===== src/rtl/alu_arb_pkg.sv =====
// Shared constants and state encoding for the two-requester ALU arbiter.
// Optional statistics counters are enabled by defining ALU_ARB_STATS_EN.
package alu_arb_pkg;

    localparam int ALU_DW = 4;
    localparam int ALU_SW = 3;
    localparam int ALU_RW = ALU_DW + 1;
    localparam int CNT_W  = 8;

    typedef enum logic [1:0] {
        ST_IDLE = 2'd0,
        ST_EXEC = 2'd1,
        ST_RESP = 2'd2
    } state_e;

endpackage


===== src/rtl/alu_arbiter_rr_arb2.sv =====
// Combinational two-way round-robin picker: when both request, the one that
// was not granted last wins; grants are suppressed while enable_i is low.
module rr_arb2 (
    input  logic       valid0_i,
    input  logic       valid1_i,
    input  logic       last_grant_i,
    input  logic       enable_i,
    output logic [1:0] grant_o,
    output logic       gnt_id_o
);

    always_comb begin
        gnt_id_o = 1'b0;
        grant_o  = 2'b00;
        if (valid0_i && valid1_i) begin
            gnt_id_o = ~last_grant_i;
        end else if (valid1_i) begin
            gnt_id_o = 1'b1;
        end
        if (enable_i && (valid0_i || valid1_i)) begin
            grant_o = gnt_id_o ? 2'b10 : 2'b01;
        end
    end

endmodule


===== src/rtl/alu_arbiter.sv =====
// Shares one external combinational ALU between two requesters, one op in flight.
// Define ALU_ARB_STATS_EN to add saturating per-requester completion counters.
module alu_arbiter
    import alu_arb_pkg::*;
#(
    parameter int DW = ALU_DW,
    parameter int SW = ALU_SW,
    parameter int RW = DW + 1
) (
    input  logic             clock,
    input  logic             reset_n,
    input  logic             req0_valid,
    output logic             req0_ready,
    input  logic [DW-1:0]    req0_a,
    input  logic [DW-1:0]    req0_b,
    input  logic [SW-1:0]    req0_sel,
    input  logic             req1_valid,
    output logic             req1_ready,
    input  logic [DW-1:0]    req1_a,
    input  logic [DW-1:0]    req1_b,
    input  logic [SW-1:0]    req1_sel,
    output logic [DW-1:0]    alu_a,
    output logic [DW-1:0]    alu_b,
    output logic [SW-1:0]    alu_sel,
    input  logic [RW-1:0]    alu_out,
    output logic             rsp_valid,
    input  logic             rsp_ready,
    output logic             rsp_id,
    output logic [RW-1:0]    rsp_data
`ifdef ALU_ARB_STATS_EN
    ,
    output logic [CNT_W-1:0] cnt0,
    output logic [CNT_W-1:0] cnt1
`endif
);

    state_e        state_q, state_d;
    logic [DW-1:0] alu_a_q, alu_a_d, alu_b_q, alu_b_d;
    logic [SW-1:0] alu_sel_q, alu_sel_d;
    logic          id_q, id_d;
    logic          last_grant_q, last_grant_d;
    logic          rsp_valid_q, rsp_valid_d;
    logic          rsp_id_q, rsp_id_d;
    logic [RW-1:0] rsp_data_q, rsp_data_d;
    logic [1:0]    grant;
    logic          gnt_id;

    rr_arb2 u_arb (
        .valid0_i     (req0_valid),
        .valid1_i     (req1_valid),
        .last_grant_i (last_grant_q),
        .enable_i     (state_q == ST_IDLE),
        .grant_o      (grant),
        .gnt_id_o     (gnt_id)
    );

    assign req0_ready = grant[0];
    assign req1_ready = grant[1];
    assign alu_a      = alu_a_q;
    assign alu_b      = alu_b_q;
    assign alu_sel    = alu_sel_q;
    assign rsp_valid  = rsp_valid_q;
    assign rsp_id     = rsp_id_q;
    assign rsp_data   = rsp_data_q;

    always_comb begin
        state_d      = state_q;
        alu_a_d      = alu_a_q;
        alu_b_d      = alu_b_q;
        alu_sel_d    = alu_sel_q;
        id_d         = id_q;
        last_grant_d = last_grant_q;
        rsp_valid_d  = rsp_valid_q;
        rsp_id_d     = rsp_id_q;
        rsp_data_d   = rsp_data_q;
        case (state_q)
            ST_IDLE: begin
                // A grant implies the granted requester is valid, so it is a handshake.
                if (|grant) begin
                    alu_a_d      = gnt_id ? req1_a   : req0_a;
                    alu_b_d      = gnt_id ? req1_b   : req0_b;
                    alu_sel_d    = gnt_id ? req1_sel : req0_sel;
                    id_d         = gnt_id;
                    last_grant_d = gnt_id;
                    state_d      = ST_EXEC;
                end
            end
            ST_EXEC: begin
                rsp_data_d  = alu_out;
                rsp_id_d    = id_q;
                rsp_valid_d = 1'b1;
                state_d     = ST_RESP;
            end
            ST_RESP: begin
                if (rsp_ready) begin
                    rsp_valid_d = 1'b0;
                    state_d     = ST_IDLE;
                end
            end
            default: state_d = ST_IDLE;
        endcase
    end

    always_ff @(posedge clock or negedge reset_n) begin
        if (!reset_n) begin
            state_q      <= ST_IDLE;
            alu_a_q      <= '0;
            alu_b_q      <= '0;
            alu_sel_q    <= '0;
            id_q         <= 1'b0;
            last_grant_q <= 1'b1;
            rsp_valid_q  <= 1'b0;
            rsp_id_q     <= 1'b0;
            rsp_data_q   <= '0;
        end else begin
            state_q      <= state_d;
            alu_a_q      <= alu_a_d;
            alu_b_q      <= alu_b_d;
            alu_sel_q    <= alu_sel_d;
            id_q         <= id_d;
            last_grant_q <= last_grant_d;
            rsp_valid_q  <= rsp_valid_d;
            rsp_id_q     <= rsp_id_d;
            rsp_data_q   <= rsp_data_d;
        end
    end

`ifdef ALU_ARB_STATS_EN
    for (genvar gi = 0; gi < 2; gi++) begin : g_cnt
        logic [CNT_W-1:0] cnt_q;
        always_ff @(posedge clock or negedge reset_n) begin
            if (!reset_n) begin
                cnt_q <= '0;
            end else if (rsp_valid_q && rsp_ready && (rsp_id_q == (gi == 1))
                         && (cnt_q != {CNT_W{1'b1}})) begin
                cnt_q <= cnt_q + 1'b1;
            end
        end
    end
    assign cnt0 = g_cnt[0].cnt_q;
    assign cnt1 = g_cnt[1].cnt_q;
`endif

endmodule


===== config.mk =====
export PLATFORM = ihp-sg13g2
export DESIGN_NAME = alu_arbiter
export DESIGN_NICKNAME = d
export VERILOG_FILES = /design/src/rtl/alu_arb_pkg.sv /design/src/rtl/alu_arbiter_rr_arb2.sv /design/src/rtl/alu_arbiter.sv
export SDC_FILE = /design/constraint.sdc
export NUM_CORES = 1
export LEC_CHECK = 0
export BUFFER_PORTS_ARGS = -buffer_cell sg13g2_buf_4
export CAP_MARGIN = 25
export CORE_MARGIN = 22
export CORE_UTILIZATION = 48
export DETAILED_ROUTE_END_ITERATION = 8
export PLACE_DENSITY = 0.79
export SYNTH_ARGS = -nofsm -noshare
export SYNTH_HDL_FRONTEND = slang
export SYNTH_SLANG_ARGS = --single-unit

===== constraint.sdc =====
create_clock -name clock -period 1.2 [get_ports clock]
set_clock_uncertainty 0.15 [all_clocks]
set_input_delay 0.18 -clock clock [delete_from_list [all_inputs] [get_ports clock]]
set_output_delay 0.18 -clock clock [all_outputs]
set_load 0.005 [all_outputs]

==> results of run 1 <==
==> sequential cells by signal, indices dropped and copies added (netlist names) <==
register and flops:
rsp_id 1, alu_sel 3, rsp_valid 1, rsp_data 5, alu_b 4, state_q 2, id_q 1, last_grant_q 1
alu_a 4
==> worst max-delay path: cells and delay by family, from the launching register on <==
| family | cells | cell delay, ns |
|---|---|---|
| and+or+nand+nor | 2 | 0.26 |
| DFF | 1 | 0.23 |
| buffers and inverters | 1 | 0.10 |
==> kinds of logic (layout without fill, tap and decap cells) <==
kind of cell,count (synthesis),in the layout,share of synthesized area [%]
AO/OA/AOI/OAI,15,15,7.38
flip-flops,22,22,55.5
buffers and inverters,12,79,8.13
multiplexers,6,6,5.61
AND/OR/NAND/NOR,45,45,23.4
==> cell usage in the layout (no fill, tap or decap) <==
master / netlist / layout
dlygate4sd3_1: 0 / 3
or2_2: 1 / 1
nand3_1: 11 / 11
mux2_1: 6 / 6
inv_1: 3 / 5
nand2_1: 2 / 1
or2_1: 1 / 1
a21o_1: 2 / 2
nor2_1: 1 / 1
nand4_1: 22 / 22
o21ai_1: 11 / 11
nor2_2: 1 / 1
buf_4: 1 / 51
nor3_1: 1 / 1
dfrbpq_2: 0 / 2
a21oi_1: 2 / 2
dfrbpq_1: 22 / 20
nand2b_1: 2 / 1
and3_1: 2 / 2
nand2b_2: 0 / 1
buf_1: 2 / 13
nand2_2: 0 / 1
buf_2: 2 / 7
nor2b_1: 1 / 1
==> routing by layer <==
| layer | share of wire (%) | track usage, % |
|---|---|---|
| Metal2 | 61 | 18.6 |
| Metal3 | 37 | 8.25 |
| Metal4 | 1.9 | 0 |
| Metal5 | 0 | 0 |
==> per-stage QoR <==
stage / hold WS (ns) / utilization [%] / instance area [um^2]
2_1_floorplan: 0.127 / - / 1940
3_3_place_gp: 0.159 / 68.8 / 2640
3_5_place_dp: 0.162 / 68.8 / 2640
4_1_cts: 0.000166 / 70.6 / 2710
5_1_grt: -0.000344 / 72.3 / 2770
6_report: 0.00874 / 72.3 / 2770
==> path summary, 6_finish.rpt <==
path                                   startpoint                       to  cells after the start
max                        state_q[0]$_DFFE_PN0P_               req1_ready                      3
min                                   req1_sel[1]   alu_sel[1]$_DFFE_PN0P_                      3
max reg2reg                state_q[0]$_DFFE_PN0P_     alu_a[3]$_DFFE_PN0P_                      5
min reg2reg                      id_q$_DFFE_PN0P_       rsp_id$_DFFE_PN0P_                      1
max in group asynchronous                 reset_n  rsp_data[3]$_DFFE_PN0P_                      3
min in group asynchronous                 reset_n   state_q[0]$_DFFE_PN0P_                      2
==> what timing repair did <==
item	4_1_cts	5_1_grt
gates resized for setup	0	5
setup endpoints to repair	2	5
hold endpoints to repair	0	3
setup buffers	2	0
hold buffers	0	3
pin swaps	1	0
gates cloned	0	0
==> final cells by class <==
type / instances / share of cell area [%]
Clock buffer: 5 / 1.64
Clock inverter: 2 / 0.393
Inverter: 3 / 0.589
Multi-Input combinational cell: 66 / 25.8
Sequential cell: 22 / 39.0
Timing Repair Buffer: 69 / 32.5
==> power by group through the flow <==
stage	sequential (W)	clock, W	combinational [W]
after floorplan	0.00161	0	0.000603
after global placement	0.00164	0	0.00103
after detailed placement	0.00165	0	0.00106
after CTS	0.00163	0.000254	0.00108
after global routing	0.00166	0.000282	0.00119
final	0.00163	0.000247	0.00108
==> results.py, run 1 <==
metrics = {
    "synth": {
        "ys_top_cells_by_count": "22 x dfrbpq_1, 22 x nand4_1, 11 x nand3_1, 11 x o21ai_1, 6 x mux2_1",
        "syn_area_um2": 1940,
        "avgSynthCellArea_um2": 19.4,
        "yosysWarnings": 1,
        "yosysTopAreaCellShare_pct": 55.5,
        "ys_seq_area_share_pct": 55.5,
        "yosysTopAreaCell": "dfrbpq_1",
        "synth_nets": 132,
        "synth.distinct_cells": 21,
        "synth-seq-cells": 22,
        "synth_area_leaders": "dfrbpq_1 56%, nand4_1 12%, mux2_1 5.6%",
        "synth_ff_type": "dfrbpq_1",
        "syn_inst": 100,
    },
    "final_layout": {
        "drive_gt1_share_pct": 38.3,
        "fin_nets": 199,
        "syn_to_final_growth_pct": 42.7,
        "diodes": 0,
        "regArea_um2": 1080,
        "fillers": 174,
        "fin_cells": 167,
        "multiInputGateArea_um2": 715,
    },
    "worst_setup_path": {
        "cp-start-kind": "flip-flop",
        "r2r_slack_ns": 0.11,
        "max_stage_delay_ns": 0.23,
        "crit_fanout": 5,
        "crit_path_top_delay_cell": "dfrbpq_1",
        "crit_chain": "nor2_2 -> and3_1 -> buf_4",
        "critPathKind": "reg2out",
        "crit_path_end_kind": "output pin",
        "crit_required_ns": 0.87,
        "arrival_ns": 0.78,
    },
    "timing": {
        "tightest_slew_ns": 0.353,
        "drv_fanout": 0,
        "slew_violations": 0,
        "hold_violations": 0,
        "setup_viol": 0,
        "finalWorstSetupSlack_ns": 0.0921,
        "period_share_pct": 92.3,
        "layout_min_cycle_time_ns": 1.11,
        "fmax_mhz": 903,
        "max_slew_margin_pct": 85.9,
        "rsz0062_at_grt": "no",
        "tns_ns": 0,
    },
    "grt": {
        "grt_pass1_vias": 1077,
        "antenna_found_initial": 0,
        "grtUsageTotal_pct": 6.37,
        "grt_pass1_wl_mm": 7.50,
        "grt_max_degree": 9,
        "grt.overflow.total": 0,
    },
    "die": {
        "num_rows": 16,
        "die_height_um": 108,
        "die_w_um": 108,
        "well_tap_count": 0,
        "core_um2": 3830,
        "io-pin-count": 52,
        "start_util_pct": 50.7,
        "dieArea_um2": 11600,
    },
    "drt": {
        "vias_per_cell": 6.17,
        "wl_metal3_mm": 1.83,
        "wl_metal2_mm": 3.00,
        "vias": 1031,
        "ant_nets": 0,
        "metal4WireLength_um": 93,
        "routed_wl_mm": 4.92,
        "drt-wirelength-per-cell_um": 29.5,
        "initialDrtViolationCount": 65,
        "first_pass_iters": 4,
        "drc": 0,
    },
    "power_and_ir_drop": {
        "pwr-share-comb_pct": 36.5,
        "switching_power_w": 0.000756,
        "clockPowerShare_pct": 8.3,
        "pwr-share-seq_pct": 55.1,
        "peakVddDrop_v": 0.00712,
        "p_leak_nw": 89.8,
        "p_per_area_nw_per_um2": 1070,
        "switching_share_pct": 25.5,
        "power.total_w": 0.00297,
        "power.internal_w": 0.00221,
    },
    "cts": {
        "clockBufferDepth": 2,
        "cts_tree": "built",
        "htreeDepth": 2,
        "insertion_delay_ns": 0.20,
        "cts_made_buffers": 5,
        "clkSlewWorstSetupHoldPaths_ns": 0.08,
        "clockRootBuffer": "buf_2",
        "cts_num_sinks": 22,
    },
    "place": {
        "portBuffers": 51,
        "gp_congestion": 0.511,
        "place_inst": 155,
        "pre_cts_slack_ns": 0.129,
        "hpwl_mm": 4.10,
    },
    "job": {
        "maxCapViolCount": 0,
    },
    "status": {
        "outcome": "completed",
    },
    "min_path": {
        "min_path_type": "in2reg",
    },
}
Note: power is estimated with default switching activity, not from simulation.
==> run 2, diff against run 1 <==
--- a/config.mk
+++ b/config.mk
@@ -7,7 +7,7 @@
 export LEC_CHECK = 0
 export BUFFER_PORTS_ARGS = -buffer_cell sg13g2_buf_4
 export CAP_MARGIN = 25
-export CORE_MARGIN = 22
+export CORE_MARGIN = 20
 export CORE_UTILIZATION = 48
 export DETAILED_ROUTE_END_ITERATION = 8
 export PLACE_DENSITY = 0.79
==> run 2 against run 1 <==
  * Wire length fell by 5.7%
  * Die area is 7.3% lower
  * First-iteration DRC count fell by 28%
  * Fmax decreased by 2.1%
  * Via count shrank 4.8%
  * Critical path depth stayed put
  * Non-clock buffer count increased by 3
  * Critical path type unchanged
  * Largest cell class unchanged
  * Largest power group unchanged
==> results.py, run 2 (same netlist as run 1, synthesis figures left out) <==
metrics = {
    "drt": {
        "vias": 982,
        "vias_per_cell": 5.78,
        "wl_metal2_mm": 2.77,
        "ant_nets": 0,
        "metal4WireLength_um": 61,
        "routed_wl_mm": 4.65,
        "highest_layer": "Metal4",
        "drt-wirelength-per-cell_um": 27.3,
        "initialDrtViolationCount": 47,
        "drc": 0,
        "first_pass_iters": 4,
        "wl_metal3_mm": 1.81,
    },
    "grt": {
        "grt_pass1_vias": 1044,
        "grt.overflow.total": 0,
        "antenna_found_initial": 0,
        "grtUsageTotal_pct": 6.21,
        "grt_max_degree": 9,
        "grt_pass1_wl_mm": 7.15,
    },
    "cts": {
        "clockRootBuffer": "buf_2",
        "clockBufferDepth": 2,
        "cts_tree": "built",
        "clkSlewWorstSetupHoldPaths_ns": 0.07,
        "cts_made_buffers": 5,
        "insertion_delay_ns": 0.19,
        "htreeDepth": 2,
        "cts_num_sinks": 22,
    },
    "worst_setup_path": {
        "crit_path_end_kind": "output pin",
        "crit_required_ns": 0.87,
        "cp-start-kind": "flip-flop",
        "critPathKind": "reg2out",
        "arrival_ns": 0.80,
        "r2r_slack_ns": 0.12,
        "crit_fanout": 6,
        "ff2ff_path_depth": 5,
    },
    "final_layout": {
        "fin_cells": 170,
        "drive_gt1_share_pct": 38.2,
        "largest_reg_flops": 5,
        "fillers": 171,
        "layout_commonest_cell": "buf_4",
        "diodes": 0,
        "fin_nets": 202,
        "final_util_pct": 73.2,
        "layout_common_cells": "51 x buf_4, 22 x nand4_1, 20 x dfrbpq_1, 14 x buf_1",
        "syn_to_final_growth_pct": 44.4,
    },
    "place": {
        "portBuffers": 51,
        "place_inst": 155,
        "hpwl_mm": 3.80,
        "gp_congestion": 0.538,
        "pre_cts_slack_ns": 0.154,
    },
    "timing": {
        "finalWorstSetupSlack_ns": 0.0686,
        "setup_viol": 0,
        "period_share_pct": 94.3,
        "max_slew_margin_pct": 89.7,
        "fmax_mhz": 884,
        "layout_min_cycle_time_ns": 1.13,
        "slew_violations": 0,
        "hold_violations": 0,
        "tightest_slew_ns": 0.259,
        "drv_fanout": 0,
    },
    "die": {
        "dieArea_um2": 10700,
        "start_util_pct": 50.7,
        "core_um2": 3830,
        "die_height_um": 104,
        "well_tap_count": 0,
        "num_rows": 16,
        "die_w_um": 104,
        "io-pin-count": 52,
    },
    "power_and_ir_drop": {
        "p_per_area_nw_per_um2": 1060,
        "p_leak_nw": 89.3,
        "power.total_w": 0.00298,
        "peakVddDrop_v": 0.00912,
    },
    "status": {
        "outcome": "completed",
    },
    "min_path": {
        "min_path_cells": 3,
        "min_path_type": "in2reg",
    },
    "job": {
        "maxCapViolCount": 0,
    },
}
-- run 2: cell count changes in the layout (fill, tap and decap cells not counted), sizes merged --
cell and change:
buf +2, dlygate4sd3 +1
-- run 2: repair_timing --
item / CTS / global route
resized for setup: 0 / 4
hold buffers: 0 / 4
hold endpoints to repair: 0 / 4
endpoints found under the setup margin: 0 / 2
setup buffers: 0 / 4
-- run 2: final cells by class --
cell class	count	area [um^2]	share of cell area, %
clock buffers	5	45.4	1.62
multi-input cells	66	715	25.5
inverters	3	16.3	0.583
clock inverters	2	10.9	0.388
repair buffers	72	934	33.3
flip-flops and latches	22	1080	38.6
-- run 2: path summary, 6_finish.rpt --
kind | startpoint | endpoint
worst min-delay path | req1_b[2] | alu_b[2]$_DFFE_PN0P_
worst min register to register | state_q[1]$_DFFE_PN0P_ | rsp_valid$_DFFE_PN0P_
max in group asynchronous | reset_n | alu_sel[2]$_DFFE_PN0P_
worst max-delay path | state_q[1]$_DFFE_PN0P_ | req1_ready
min in group asynchronous | reset_n | rsp_id$_DFFE_PN0P_
worst max register to register | state_q[1]$_DFFE_PN0P_ | alu_sel[0]$_DFFE_PN0P_
-- run 2: per-layer routing --
metal / up-vias / global-route usage [%]
Metal1: 530 / -
Metal2: 436 / 17.6
Metal3: 16 / 8.51
Metal4: 0 / 0
Metal5: - / 0
-- run 2: where the power goes --
part | switching (W) | internal (W)
registers | 0.000153 | 0.00149
clock network | 0.000155 | 0.0000884
logic | 0.000444 | 0.000647
total | 0.000751 | 0.00222
-- run 2: critical path: stages (launching register included) --
cell,delay [ns]
dfrbpq_2,0.22
nor2_2,0.12
and3_1,0.17
buf_4,0.10
-- run 2: metrics by stage --
stage	hold WS (ns)	cell area [um^2]	setup TNS [ns]
after floorplan	0.127	1940	0
after global placement	0.146	2640	0
after detailed placement	0.154	2640	0
after CTS	0.00627	2700	0
after global routing	0.000895	2800	-0.00269
final	0.00572	2800	0
